`src/rtl/game_pkg.sv`:
```
// Shared types and defaults for the cell-field datapath.
//  - CELLS:        cell count of the default 640x480 field
//  - arb_state_t:  write-arbiter FSM state
//  - wr_grant_t:   which source owns the RAM write port this cycle
//  - cells_of():   cell count for an arbitrary field size
package game_pkg;

  localparam int unsigned DEFAULT_COLUMNS = 640;
  localparam int unsigned DEFAULT_ROWS    = 480;
  localparam int unsigned CELLS           = DEFAULT_COLUMNS * DEFAULT_ROWS;

  typedef enum logic [0:0] {IDLE, CLEAR} arb_state_t;

  typedef enum logic [1:0] {GNT_NONE, GNT_SIM, GNT_CLEAR, GNT_DRAW} wr_grant_t;

  function automatic int unsigned cells_of(input int unsigned cols, input int unsigned rows);
    return cols * rows;
  endfunction

endpackage

```
`src/rtl/sync_fifo.sv`:
```
// Small synchronous FIFO with a combinational read port (head always visible).
// Ports:
//  clk_i, reset_i    clock, synchronous active-high reset (empties the FIFO)
//  push_i, wdata_i   write an entry (ignored when full unless popping too)
//  pop_i, rdata_o    remove the head entry; rdata_o shows the head
//  full_o, empty_o   occupancy flags derived from the stored count
module sync_fifo #(
  parameter int unsigned DEPTH = 4,
  parameter int unsigned WIDTH = 8
) (
  input  logic             clk_i,
  input  logic             reset_i,
  input  logic             push_i,
  input  logic             pop_i,
  input  logic [WIDTH-1:0] wdata_i,
  output logic [WIDTH-1:0] rdata_o,
  output logic             full_o,
  output logic             empty_o
);

  localparam int unsigned PTR_W = (DEPTH > 1) ? $clog2(DEPTH) : 1;
  localparam int unsigned CNT_W = PTR_W + 1;

  logic [WIDTH-1:0] r_mem [DEPTH];
  logic [PTR_W-1:0] r_wr_ptr;
  logic [PTR_W-1:0] r_rd_ptr;
  logic [CNT_W-1:0] r_count;

  logic w_do_push;
  logic w_do_pop;

  assign full_o    = (r_count == CNT_W'(DEPTH));
  assign empty_o   = (r_count == '0);
  assign rdata_o   = r_mem[r_rd_ptr];
  // A push into a full FIFO is only safe when the head leaves in the same cycle.
  assign w_do_push = push_i & (~full_o | pop_i);
  assign w_do_pop  = pop_i & ~empty_o;

  // Storage: no reset needed, validity is tracked by the count.
  always_ff @(posedge clk_i) begin
    if (w_do_push) begin
      r_mem[r_wr_ptr] <= wdata_i;
    end
  end

  // Pointers and occupancy; DEPTH is a power of two so pointers wrap naturally.
  always_ff @(posedge clk_i) begin
    if (reset_i) begin
      r_wr_ptr <= '0;
      r_rd_ptr <= '0;
      r_count  <= '0;
    end else begin
      if (w_do_push) r_wr_ptr <= r_wr_ptr + PTR_W'(1);
      if (w_do_pop)  r_rd_ptr <= r_rd_ptr + PTR_W'(1);
      if (w_do_push && !w_do_pop)      r_count <= r_count + CNT_W'(1);
      else if (!w_do_push && w_do_pop) r_count <= r_count - CNT_W'(1);
    end
  end

endmodule

```
`src/rtl/ram_write_arbiter.sv`:
```
// Shares the cell-state RAM write port between the sim engine, a clear
// sequencer and the buffered brush path. Priority: sim > clear > draw.
// Ports:
//  clk_i, reset_i                      clock, synchronous active-high reset
//  sim_wr_en/addr/data_i               sim writes, always granted
//  sim_active_i                        holds off draw drain while a generation runs
//  draw_valid_i/addr/data_i, draw_ready_o   brush entries into the FIFO
//  clear_start_i, clear_busy_o, clear_done_o full-field clear control/status
//  draw_overflow_o                     sticky: brush offered while FIFO full
//  ram_wr_en/addr/data_o               registered RAM write port
module ram_write_arbiter
  import game_pkg::*;
#(
  parameter int unsigned ACTIVE_COLUMNS  = DEFAULT_COLUMNS,
  parameter int unsigned ACTIVE_ROWS     = DEFAULT_ROWS,
  parameter int unsigned ADDR_WIDTH      = $clog2(ACTIVE_COLUMNS * ACTIVE_ROWS),
  parameter int unsigned DATA_WIDTH      = 2,
  parameter int unsigned DRAW_FIFO_DEPTH = 4
) (
  input  logic                  clk_i,
  input  logic                  reset_i,
  input  logic                  sim_wr_en_i,
  input  logic [ADDR_WIDTH-1:0] sim_wr_addr_i,
  input  logic [DATA_WIDTH-1:0] sim_wr_data_i,
  input  logic                  sim_active_i,
  input  logic                  draw_valid_i,
  output logic                  draw_ready_o,
  input  logic [ADDR_WIDTH-1:0] draw_addr_i,
  input  logic [DATA_WIDTH-1:0] draw_data_i,
  input  logic                  clear_start_i,
  output logic                  clear_busy_o,
  output logic                  clear_done_o,
  output logic                  draw_overflow_o,
  output logic                  ram_wr_en_o,
  output logic [ADDR_WIDTH-1:0] ram_wr_addr_o,
  output logic [DATA_WIDTH-1:0] ram_wr_data_o
);

  localparam int unsigned            FIELD_CELLS = cells_of(ACTIVE_COLUMNS, ACTIVE_ROWS);
  localparam logic [ADDR_WIDTH-1:0]  LAST_ADDR   = ADDR_WIDTH'(FIELD_CELLS - 1);
  localparam int unsigned            FIFO_W      = ADDR_WIDTH + DATA_WIDTH;

  arb_state_t r_state;
  arb_state_t w_next_state;
  wr_grant_t  w_grant;

  logic [ADDR_WIDTH-1:0] r_clear_addr;
  logic                  w_clear_last;

  logic                  w_fifo_full;
  logic                  w_fifo_empty;
  logic                  w_push;
  logic                  w_pop;
  logic [FIFO_W-1:0]     w_fifo_wdata;
  logic [FIFO_W-1:0]     w_fifo_rdata;
  logic [ADDR_WIDTH-1:0] w_draw_addr;
  logic [DATA_WIDTH-1:0] w_draw_data;
  logic                  w_draw_in_range;

  logic                  r_wr_en;
  logic [ADDR_WIDTH-1:0] r_wr_addr;
  logic [DATA_WIDTH-1:0] r_wr_data;
  logic                  r_clear_done;
  logic                  r_overflow;

  // Brush FIFO: entry = {addr, data}.
  assign w_push       = draw_valid_i & ~w_fifo_full;
  assign w_pop        = (w_grant == GNT_DRAW);
  assign w_fifo_wdata = {draw_addr_i, draw_data_i};

  sync_fifo #(
    .DEPTH (DRAW_FIFO_DEPTH),
    .WIDTH (FIFO_W)
  ) u_draw_fifo (
    .clk_i   (clk_i),
    .reset_i (reset_i),
    .push_i  (w_push),
    .pop_i   (w_pop),
    .wdata_i (w_fifo_wdata),
    .rdata_o (w_fifo_rdata),
    .full_o  (w_fifo_full),
    .empty_o (w_fifo_empty)
  );

  assign w_draw_addr     = w_fifo_rdata[FIFO_W-1:DATA_WIDTH];
  assign w_draw_data     = w_fifo_rdata[DATA_WIDTH-1:0];
  // Out-of-field brush entries are popped but never written.
  assign w_draw_in_range = (w_draw_addr <= LAST_ADDR);
  assign w_clear_last    = (r_clear_addr == LAST_ADDR);

  // FSM state register.
  always_ff @(posedge clk_i) begin
    if (reset_i) r_state <= IDLE;
    else         r_state <= w_next_state;
  end

  // Grant selection and next state.
  always_comb begin
    w_grant      = GNT_NONE;
    w_next_state = r_state;
    if (sim_wr_en_i) begin
      w_grant = GNT_SIM;
    end else if (r_state == CLEAR) begin
      w_grant = GNT_CLEAR;
    end else if (!w_fifo_empty && !sim_active_i) begin
      w_grant = GNT_DRAW;
    end
    case (r_state)
      IDLE:    if (clear_start_i) w_next_state = CLEAR;
      CLEAR:   if (w_grant == GNT_CLEAR && w_clear_last) w_next_state = IDLE;
      default: w_next_state = IDLE;
    endcase
  end

  // Clear address counter; holds while sim owns the port so no cell is skipped.
  always_ff @(posedge clk_i) begin
    if (reset_i) begin
      r_clear_addr <= '0;
    end else if (r_state == IDLE && clear_start_i) begin
      r_clear_addr <= '0;
    end else if (w_grant == GNT_CLEAR) begin
      r_clear_addr <= w_clear_last ? '0 : r_clear_addr + ADDR_WIDTH'(1);
    end
  end

  // Registered write port; address/data hold when nothing is written.
  always_ff @(posedge clk_i) begin
    if (reset_i) begin
      r_wr_en      <= 1'b0;
      r_wr_addr    <= '0;
      r_wr_data    <= '0;
      r_clear_done <= 1'b0;
      r_overflow   <= 1'b0;
    end else begin
      r_wr_en      <= 1'b0;
      r_clear_done <= 1'b0;
      case (w_grant)
        GNT_SIM: begin
          r_wr_en   <= 1'b1;
          r_wr_addr <= sim_wr_addr_i;
          r_wr_data <= sim_wr_data_i;
        end
        GNT_CLEAR: begin
          r_wr_en      <= 1'b1;
          r_wr_addr    <= r_clear_addr;
          r_wr_data    <= '0;
          r_clear_done <= w_clear_last;
        end
        GNT_DRAW: begin
          if (w_draw_in_range) begin
            r_wr_en   <= 1'b1;
            r_wr_addr <= w_draw_addr;
            r_wr_data <= w_draw_data;
          end
        end
        default: ;
      endcase
      if (draw_valid_i && w_fifo_full) r_overflow <= 1'b1;
    end
  end

  assign draw_ready_o    = ~w_fifo_full;
  assign clear_busy_o    = (r_state == CLEAR);
  assign clear_done_o    = r_clear_done;
  assign draw_overflow_o = r_overflow;
  assign ram_wr_en_o     = r_wr_en;
  assign ram_wr_addr_o   = r_wr_addr;
  assign ram_wr_data_o   = r_wr_data;

endmodule
```
`config.mk`:
```
export PLATFORM = asap7
export DESIGN_NAME = ram_write_arbiter
export DESIGN_NICKNAME = d
export VERILOG_FILES = /design/src/rtl/game_pkg.sv /design/src/rtl/sync_fifo.sv /design/src/rtl/ram_write_arbiter.sv
export SDC_FILE = /design/constraint.sdc
export NUM_CORES = 1
export LEC_CHECK = 0
export BUFFER_PORTS_ARGS = -buffer_cell BUFx2_ASAP7_75t_R
export CAP_MARGIN = 5
export CORE_UTILIZATION = 54
export CORNER = WC
export CTS_CLUSTER_DIAMETER = 30
export DETAILED_ROUTE_END_ITERATION = 7
export MAX_ROUTING_LAYER = M5
export PLACE_DENSITY = 0.83
export SLEW_MARGIN = 15
export SYNTH_ARGS = -nofsm -noshare
export SYNTH_HDL_FRONTEND = slang
export SYNTH_SLANG_ARGS = --single-unit
```
`constraint.sdc`:
```
# times in ps, capacitances in fF
create_clock -name clk_i -period 560 [get_ports clk_i]
set_clock_uncertainty 15 [all_clocks]
set_input_delay 140 -clock clk_i [delete_from_list [all_inputs] [get_ports clk_i]]
set_output_delay 140 -clock clk_i [all_outputs]
set_load 1 [all_outputs]
```
==> flow_metrics.env, run 1 <==
export IMPL_final_cell_area_um2=107
export IMPL_num_rows=48
export IMPL_cts_tree="built"
export IMPL_synthesis_area_um2=94.5
export IMPL_diodes=0
export IMPL_wl_m2_um=668
export IMPL_wl_per_cell_um=1.99
export IMPL_dpl_cell_area_um2=101
export IMPL_cts_hold_buffers_added=0
export IMPL_synthArstFlopShare=0
export IMPL_overflow=0
export IMPL_grt_pass1_wl_mm=2.85
export IMPL_leakage_nw=1230
export IMPL_min_period_ps=529
export IMPL_nets=836
export IMPL_ys_warn_count=1
export IMPL_worstSetupStartpointType="flop"
export IMPL_track_usage=0.124
export IMPL_post_dp_hpwl_mm=1.25
export IMPL_path_clk_slew_ps=24
export IMPL_grt_start_max_net_pins=45
export IMPL_ant_nets=0
export IMPL_dp_cells=865
export IMPL_whs_ps=37.5
export IMPL_syn_to_final_growth_pct=13.5
export IMPL_arrival_ps=621
export IMPL_cts_setup_buffers=0
export IMPL_clock_latency_ps=125
export IMPL_fp_dieH_um=15.2
export IMPL_gp_congestion=0.614
export IMPL_ys_seq_elements=137
export IMPL_worstPathRequired_ps=652
export IMPL_powerDensity_mw_per_mm2=7420
export IMPL_status="finished, final reports clean"
export IMPL_yosysUniqueCellTypes=28
export IMPL_m4_length_um=180
export IMPL_max_cap_violations=0
export IMPL_pre_cts_ws_ps=-20.2
export IMPL_ys_flop_type="DFFHQNx1"
export IMPL_fp_coreArea_um2=171
export IMPL_clock_fmax_ghz=1.89
export IMPL_wl_mm=1.78
export IMPL_hold_viol_final=0
export IMPL_drc_errors=0
export IMPL_cts_made_buffers=17
export IMPL_initialDrtViolationCount=149
export IMPL_vias=6422
export IMPL_portBuffers=73
export IMPL_cts_resized=1
export IMPL_vias_per_cell=7.16
export IMPL_synthCells=724
export IMPL_path_max_fanout=22
export IMPL_dr_wl_m3_um=880
export IMPL_setup_slack_ps=31.0
export IMPL_syn_avg_cell_area_um2=0.130
export IMPL_peakVddDrop_mv=2.52
export IMPL_num_io_pins=74
export IMPL_die_w_um=15.2
export IMPL_dieArea_um2=232
export IMPL_first_pass_iters=4
export IMPL_crit_type="reg2reg"
export IMPL_initial_utilization=0.553
export IMPL_clockRootBuffer="BUFx4"
export IMPL_setup_viol=0
export IMPL_final_cells=897
export IMPL_grt_pass1_vias=6076
export IMPL_drive_above_1_share=0.291
export IMPL_endpoint_kind="flop"
export IMPL_hp_class="in2reg"
export IMPL_yosysSeqAreaShare=0.423
export IMPL_slew_viol_final=0
export IMPL_cts_path_max_buffers=2
export IMPL_clock_sinks=137
export IMPL_syn_num_nets=772
export IMPL_period_share=0.945
export IMPL_timing_slew_headroom=0.360
export IMPL_total_power_w=0.000795
export IMPL_tightest_slew_ps=205
export IMPL_rsz0062_at_grt="no"
export IMPL_htree_levels=4
-- layout by cell type (no fill, tap or decap), types with 6 or more instances in the layout --
master,Yosys,routed
OR3x1,12,12
NOR2x1,87,87
AO211x2,6,6
AOI221x1,21,21
AOI22x1,13,13
INVx1,62,60
OAI21x1,19,19
OA21x2,14,14
NAND2x1,48,48
AND3x1,43,43
AO21x1,108,108
BUFx2,55,95
BUFx10,0,18
OR2x2,21,21
OA211x2,28,28
DFFHQNx1,137,136
AND2x2,20,19
-- area by class of cell --
class | instances | area (um2)
Timing Repair Buffer | 102 | 7.76
Fill cell | 771 | 63.5
Sequential cell | 137 | 40.0
Clock inverter | 8 | 0.991
Inverter | 62 | 2.74
Multi-Input combinational cell | 468 | 47.7
Clock buffer | 24 | 5.28
Tap cell | 96 | 2.80
-- flip-flops by register name, summed over array words and instances, names as in the netlist, named ones only --
| name | flops |
|---|---|
| u_draw_fifo.r_rd_ptr | 2 |
| ram_wr_en_o | 1 |
| ram_wr_addr_o | 19 |
| u_draw_fifo.r_mem | 84 |
| u_draw_fifo.r_wr_ptr | 2 |
| r_clear_addr | 19 |
| ram_wr_data_o | 2 |
| clear_busy_o | 1 |
| u_draw_fifo.r_count | 3 |
| clear_done_o | 1 |
| draw_overflow_o | 1 |
-- Yosys cell counts, types with 2 or more instances --
master,number,area [um2]
XOR2x2,2,0.321
AO211x2,6,1.40
AOI22x1,13,1.90
AOI221x1,21,4.29
OAI21x1,19,2.22
OA21x2,14,1.43
NOR2x1,87,7.61
OR5x1,4,0.467
DFFHQNx1,137,39.9
AND4x1,5,0.510
NAND2x1,48,4.20
OA211x2,28,3.27
XNOR2x2,3,0.481
BUFx2,55,4.01
AND2x2,20,1.75
AO21x1,108,9.45
AOI21x1,4,0.467
AND3x1,43,3.76
BUFx3,2,0.175
OR2x2,21,1.84
OR4x1,5,0.510
INVx1,62,2.71
OR3x1,12,1.05
-- metrics by stage --
| stage | util | TNS [ps] |
|---|---|---|
| floorplan | - | -61.1 |
| global placement | 0.591 | -22.9 |
| detailed placement | 0.591 | -26.8 |
| CTS | 0.628 | 0 |
| global route | 0.628 | 0 |
| finish | 0.628 | 0 |
-- worst max-delay path: stages (launching register included) --
cell      delay (ps)
DFFHQNx1         128
INVx2             55
OA211x2           80
OR4x1             64
AOI21x1           28
AO21x1            42
BUFx6f            44
AOI221x1          42
-- kinds of logic (layout without fill, tap and decap cells) --
kind of cell,after synthesis,in the layout,synth area share
AND/OR/NAND/NOR,246,246,0.231
buffers and inverters,119,196,0.0730
AO/OA/AOI/OAI,216,216,0.263
flip-flops,137,137,0.423
XOR/XNOR,6,6,0.0103
-- where the power goes --
part	switching [W]	leakage, nW	total (W)	internal [W]
Sequential	0.0000410	403	0.000366	0.000325
Clock	0.0000956	124	0.000258	0.000163
Combinational	0.0000725	706	0.000171	0.0000977
-- layer usage --
layer / part of all wire / track usage
M2: 0.37 / 0.210
M3: 0.49 / 0.194
M4: 0.10 / 0.0323
M5: 0.030 / 0.0263
M6: 0 / -
M7: 0 / -
-- path summary, 6_finish.rpt --
path	slack, ps	start	cells past startpoint	end
worst max-delay path	31	flop	7	ram_wr_addr_o[5]
worst min-delay path	37	draw_addr_i[8]	2	u_draw_fifo.r_mem[3][10]
worst max register to register	31	flop	7	ram_wr_addr_o[5]
worst min register to register	83	u_draw_fifo.r_rd_ptr[0]	2	flop
Power figures use the tool's default switching activity.
==> inputs of run 2 (changes only) <==
- ABC_AREA: unset -> 1
- PLACE_DENSITY: 0.83 -> 0.82
==> flow_metrics.env, run 2 <==
export IMPL_status="finished, final reports clean"
export IMPL_initial_utilization=0.551
export IMPL_period_share=0.918
export IMPL_r2r_end="ram_wr_addr_o[6]"
export IMPL_path_clk_slew_ps=22
export IMPL_worstPathRequired_ps=405
export IMPL_diodes=0
export IMPL_vias_per_cell=6.61
export IMPL_ys_warn_count=1
export IMPL_crit_type="reg2out"
export IMPL_cpMaxStageDelayCell="DFFHQNx1"
export IMPL_fp_coreArea_um2=184
export IMPL_grt_pass1_wl_mm=2.85
export IMPL_tns_ps=0
export IMPL_crit_top_cell="NAND2x2"
export IMPL_vias=6341
export IMPL_initialDrtViolationCount=116
export IMPL_worstSetupStartpointType="flop"
export IMPL_hold_viol_final=0
export IMPL_setup_viol=0
export IMPL_slew_viol_final=0
export IMPL_total_power_w=0.000780
export IMPL_path_max_fanout=4
export IMPL_hp_class="in2reg"
export IMPL_synth_area_leaders="DFFHQNx1 39%, NOR2x1 8.2%, AO21x1 7.7%"
export IMPL_fill_cells=959
export IMPL_arrival_ps=359
export IMPL_grt_use_m3=0.165
export IMPL_synthCells=783
export IMPL_ff2ff_setup_slack_ps=57
export IMPL_num_rows=50
export IMPL_syn_to_final_growth_pct=10.7
export IMPL_final_cell_mix="136 x DFFHQNx1, 95 x NOR2x1, 89 x AO21x1"
export IMPL_synthTopCellsByCount="137 x DFFHQNx1, 95 x NOR2x1, 89 x AO21x1, 84 x NAND2x1, 68 x INVx1"
export IMPL_multi_input_area_um2=52.6
export IMPL_pre_cts_ws_ps=32.1
export IMPL_grt_use_m4=0.0269
export IMPL_setup_slack_ps=45.7
export IMPL_cts_hold_buffers_added=0
export IMPL_drive_above_1_share=0.318
export IMPL_ant_nets=0
export IMPL_synthesis_area_um2=102
export IMPL_seq_area_um2=40.0
export IMPL_crit_path_max_incr_delay_ps=109
export IMPL_leakage_nw=1350
export IMPL_tightest_slew_ps=185
export IMPL_grtUsagem2=0.219
export IMPL_synthArstFlopShare=0
export IMPL_overflow=0
export IMPL_portBuffers=73
export IMPL_timing_slew_headroom=0.423
export IMPL_clock_latency_ps=130
export IMPL_largest_register_ffs=84
export IMPL_syn_avg_cell_area_um2=0.130
export IMPL_ys_flop_type="DFFHQNx1"
export IMPL_post_dp_hpwl_mm=1.20
export IMPL_layout_commonest_cell="DFFHQNx1"
export IMPL_grt_start_max_net_pins=45
export IMPL_rr_worst_depth=9
export IMPL_htree_levels=4
export IMPL_yosysSeqAreaShare=0.393
export IMPL_ys_seq_elements=137
export IMPL_crit_start="u_draw_fifo.r_count[0]"
export IMPL_powerDensity_mw_per_mm2=6940
export IMPL_grt_busiest_layer="M2"
export IMPL_yosys_area_top_type="DFFHQNx1"
export IMPL_max_cap_violations=0
export IMPL_first_pass_iters=3
export IMPL_drc_errors=0
export IMPL_track_usage=0.116
export IMPL_worstHoldEndpoint="clear_busy_o"
export IMPL_endpoint_kind="primary output"
export IMPL_cts_tree="built"
export IMPL_yosysMostFrequentCell="DFFHQNx1"
export IMPL_dieArea_um2=247
export IMPL_num_io_pins=74
export IMPL_fp_dieH_um=15.7
export IMPL_cts_path_max_buffers=2
export IMPL_cts_resized=0
export IMPL_clockRootBuffer="BUFx4"
export IMPL_wl_mm=1.70
export IMPL_yosysUniqueCellTypes=33
export IMPL_peakVddDrop_mv=2.42
export IMPL_grt_pass1_vias=6039
export IMPL_nets=894
export IMPL_regMostFlops="u_draw_fifo.r_mem"
export IMPL_syn_num_nets=831
export IMPL_cts_made_buffers=17
export IMPL_rsz0062_at_grt="no"
export IMPL_wl_per_cell_um=1.78
export IMPL_clock_fmax_ghz=1.94
export IMPL_holdCritStartpoint="reset_i"
export IMPL_die_w_um=15.7
export IMPL_clock_sinks=137
export IMPL_cts_setup_buffers=0
export IMPL_crit_chain="NAND2x2, INVx3, NAND2x2, BUFx2"
export IMPL_min_path_cells=2
export IMPL_gp_congestion=0.599
export IMPL_min_period_ps=514
export IMPL_yosys_area_top_type_share=0.393
==> run 2: power by group <==
part	leakage, nW	switching (W)	internal (W)
logic	817	0.0000810	0.0000982
clock network	121	0.0000908	0.000164
registers	409	0.0000338	0.000311
==> run 2: area by class of cell <==
type                       count  share of cell area
timing repair buffer          90              0.0637
clock buffer                  27              0.0489
inverter                      76              0.0320
clock inverter                 5             0.00596
multi-input combinational    524               0.468
sequential                   137               0.355
tap                          100              0.0259
==> run 2: metal layers <==
| layer | routed length, um | part of all wire |
|---|---|---|
| M2 | 730 | 0.43 |
| M3 | 768 | 0.45 |
| M4 | 152 | 0.089 |
| M5 | 52 | 0.031 |
| M6 | 0 | 0 |
| M7 | 0 | 0 |
==> run 2: logic make-up (layout without fill, tap and decap cells) <==
logic type / Yosys count / count (layout) / share of synthesized area
AO/OA/AOI/OAI: 231 / 231 / 0.243
AND/OR/NAND/NOR: 293 / 293 / 0.275
flip-flops: 137 / 137 / 0.393
buffers and inverters: 122 / 198 / 0.0887
==> run 2: critical path: cells and delay by family, from the launching register on <==
| kind | cells | cell delay [ps] |
|---|---|---|
| flip-flops | 1 | 109 |
| buffers and inverters | 2 | 57 |
| AND/OR/NAND/NOR | 2 | 69 |
==> run 2: how the worst max path moves through the flow <==
stage	slack, ps	cells after the start	to
2_1_floorplan	98	10	r_clear_addr[15]
3_3_place_gp	37	11	r_clear_addr[15]
6_report	46	4	draw_ready_o
3_5_place_dp	32	11	r_clear_addr[15]
4_1_cts	41	4	draw_ready_o
5_1_grt	30	4	draw_ready_o
==> run 2: metrics by stage <==
stage	cell area, um2	util	hold WS (ps)	std cells
after global placement	106	0.576	76.5	927
after detailed placement	106	0.576	76.8	927
final	112	0.610	30.4	959
after floorplan	102	-	73.0	783
after global routing	112	0.610	22.6	959
after CTS	112	0.610	26.3	959
==> inputs of run 3 (changes only) <==
==> constraint.sdc (replaced) <==
# times in ps, capacitances in fF
create_clock -name clk_i -period 560 [get_ports clk_i]
set_clock_uncertainty 15 [all_clocks]
set_input_delay 112 -clock clk_i [delete_from_list [all_inputs] [get_ports clk_i]]
set_output_delay 112 -clock clk_i [all_outputs]
set_load 1 [all_outputs]
==> flow_metrics.env, run 3 (synthesis gave the netlist of run 2 again) <==
export IMPL_status="finished, final reports clean"
export IMPL_sw_frac_of_total=0.283
export IMPL_hp_class="in2reg"
export IMPL_peakVddDrop_mv=2.25
export IMPL_tns_ps=0
export IMPL_seqPwrFrac=0.450
export IMPL_clock_fmax_ghz=1.85
export IMPL_pwr_share_comb=0.234
export IMPL_initialDrtViolationCount=119
export IMPL_hold_viol_final=0
export IMPL_track_usage=0.118
export IMPL_largest_register_ffs=84
export IMPL_grt_pass1_vias=6084
export IMPL_powerDensity_mw_per_mm2=6820
export IMPL_vias_per_cell=6.70
export IMPL_slew_viol_final=0
export IMPL_post_dp_hpwl_mm=1.20
export IMPL_rsz0062_at_grt="no"
export IMPL_vias=6408
export IMPL_final_cell_mix="136 x DFFHQNx1, 95 x NOR2x1, 89 x AO21x1"
export IMPL_gp_congestion=0.598
export IMPL_syn_to_final_growth_pct=10.5
export IMPL_period_share=0.967
export IMPL_endpoint_kind="flop"
export IMPL_first_pass_iters=4
export IMPL_setup_viol=0
export IMPL_grt_pass1_wl_mm=2.90
export IMPL_path_clk_slew_ps=24
export IMPL_num_io_pins=74
export IMPL_leakage_nw=1330
export IMPL_post_route_util=0.609
export IMPL_drc_errors=0
export IMPL_portBuffers=73
export IMPL_wl_per_cell_um=1.82
export IMPL_layout_commonest_cell="DFFHQNx1"
export IMPL_initial_utilization=0.551
export IMPL_drive_above_1_share=0.315
export IMPL_worstPathRequired_ps=659
export IMPL_cts_resized=0
export IMPL_diodes=0
export IMPL_power_switching_w=0.000217
export IMPL_clkPwrFrac=0.316
export IMPL_crit_type="reg2reg"
export IMPL_dieArea_um2=247
export IMPL_num_rows=50
export IMPL_fp_dieH_um=15.7
export IMPL_fp_coreArea_um2=184
export IMPL_overflow=0
export IMPL_cts_path_max_buffers=2
export IMPL_min_period_ps=541
export IMPL_p_int_w=0.000548
export IMPL_timing_slew_headroom=0.410
export IMPL_max_cap_violations=0
export IMPL_worstSetupStartpointType="flop"
export IMPL_grt_start_max_net_pins=45
export IMPL_nets=891
export IMPL_wl_mm=1.74
export IMPL_tightest_slew_ps=189
export IMPL_cts_made_buffers=17
export IMPL_clock_latency_ps=125
export IMPL_regMostFlops="u_draw_fifo.r_mem"
export IMPL_die_w_um=15.7
export IMPL_clockRootBuffer="BUFx4"
export IMPL_path_max_fanout=21
export IMPL_ant_nets=0
export IMPL_clock_sinks=137
export IMPL_arrival_ps=641
export IMPL_cts_tree="built"
export IMPL_htree_levels=4
-- run 3: changes by cell type in the layout (fill, tap and decap cells not counted) --
cell,before,now
INVx3,6,8
CKINVDCx5p33,1,3
BUFx2,81,77
BUFx24,3,2
BUFx10,18,16
BUFx6f,5,2
CKINVDCx6p67,0,1
INVx6,0,2
-- run 3: metrics by stage --
step	setup WS [ps]	total power (W)	area, um2	std cells	hold WS (ps)
after CTS	20.1	0.000768	112	956	6.74
final	18.7	0.000766	112	956	8.67
after global routing	0.328	0.000788	112	956	1.67
after detailed placement	-19.1	0.000531	106	923	77.5
after global placement	-14.4	0.000529	106	923	77.2
after floorplan	106	0.000511	102	783	73.0
-- run 3: power groups by stage --
stage          registers [W]  clock network, W  logic, W
2_1_floorplan       0.000349                 0  0.000162
3_3_place_gp        0.000352                 0  0.000177
3_5_place_dp        0.000352                 0  0.000179
4_1_cts             0.000345          0.000243  0.000180
5_1_grt             0.000348          0.000251  0.000189
6_report            0.000345          0.000242  0.000179
-- run 3: worst paths after layout --
check | from | slack (ps) | depth (start not counted) | to
worst max-delay path | clear_busy_o | 19 | 7 | ram_wr_addr_o[16]
worst min-delay path | draw_addr_i[14] | 9 | 2 | u_draw_fifo.r_mem[2][16]
worst max register to register | clear_busy_o | 19 | 7 | ram_wr_addr_o[16]
worst min register to register | r_clear_addr[14] | 77 | 1 | r_clear_addr[14]
-- run 3: routing by layer --
| layer | wire (um) | global-route usage |
|---|---|---|
| M7 | 0 | - |
| M6 | 0 | - |
| M5 | 49 | 0.0248 |
| M4 | 153 | 0.0277 |
| M3 | 800 | 0.167 |
| M2 | 737 | 0.224 |
-- run 3: timing repair --
| item | in CTS | in global routing |
|---|---|---|
| hold endpoints to repair | 1 | 0 |
| setup buffers | 0 | 0 |
| hold buffers | 1 | 0 |
| endpoints found under the setup margin | 0 | 3 |
-- run 3: final cells by class --
cell class              instances  area, um2
fillers                       954       72.2
multi-input cells             524       52.6
flip-flops and latches        137       40.0
repair buffers                 87       6.72
clock buffers                  20       4.36
inverters                      76       3.60
well taps                     100       2.92
clock inverters                12       2.04
-- run 3: worst max-delay path, cell delays in order (launching register included) --
cell and delay (ps):
DFFHQNx1 108, NOR2x2 27, BUFx2 106, NOR2x2 103
INVx2 83, OAI21x1 33, OAI21x1 33, NOR2x2 19
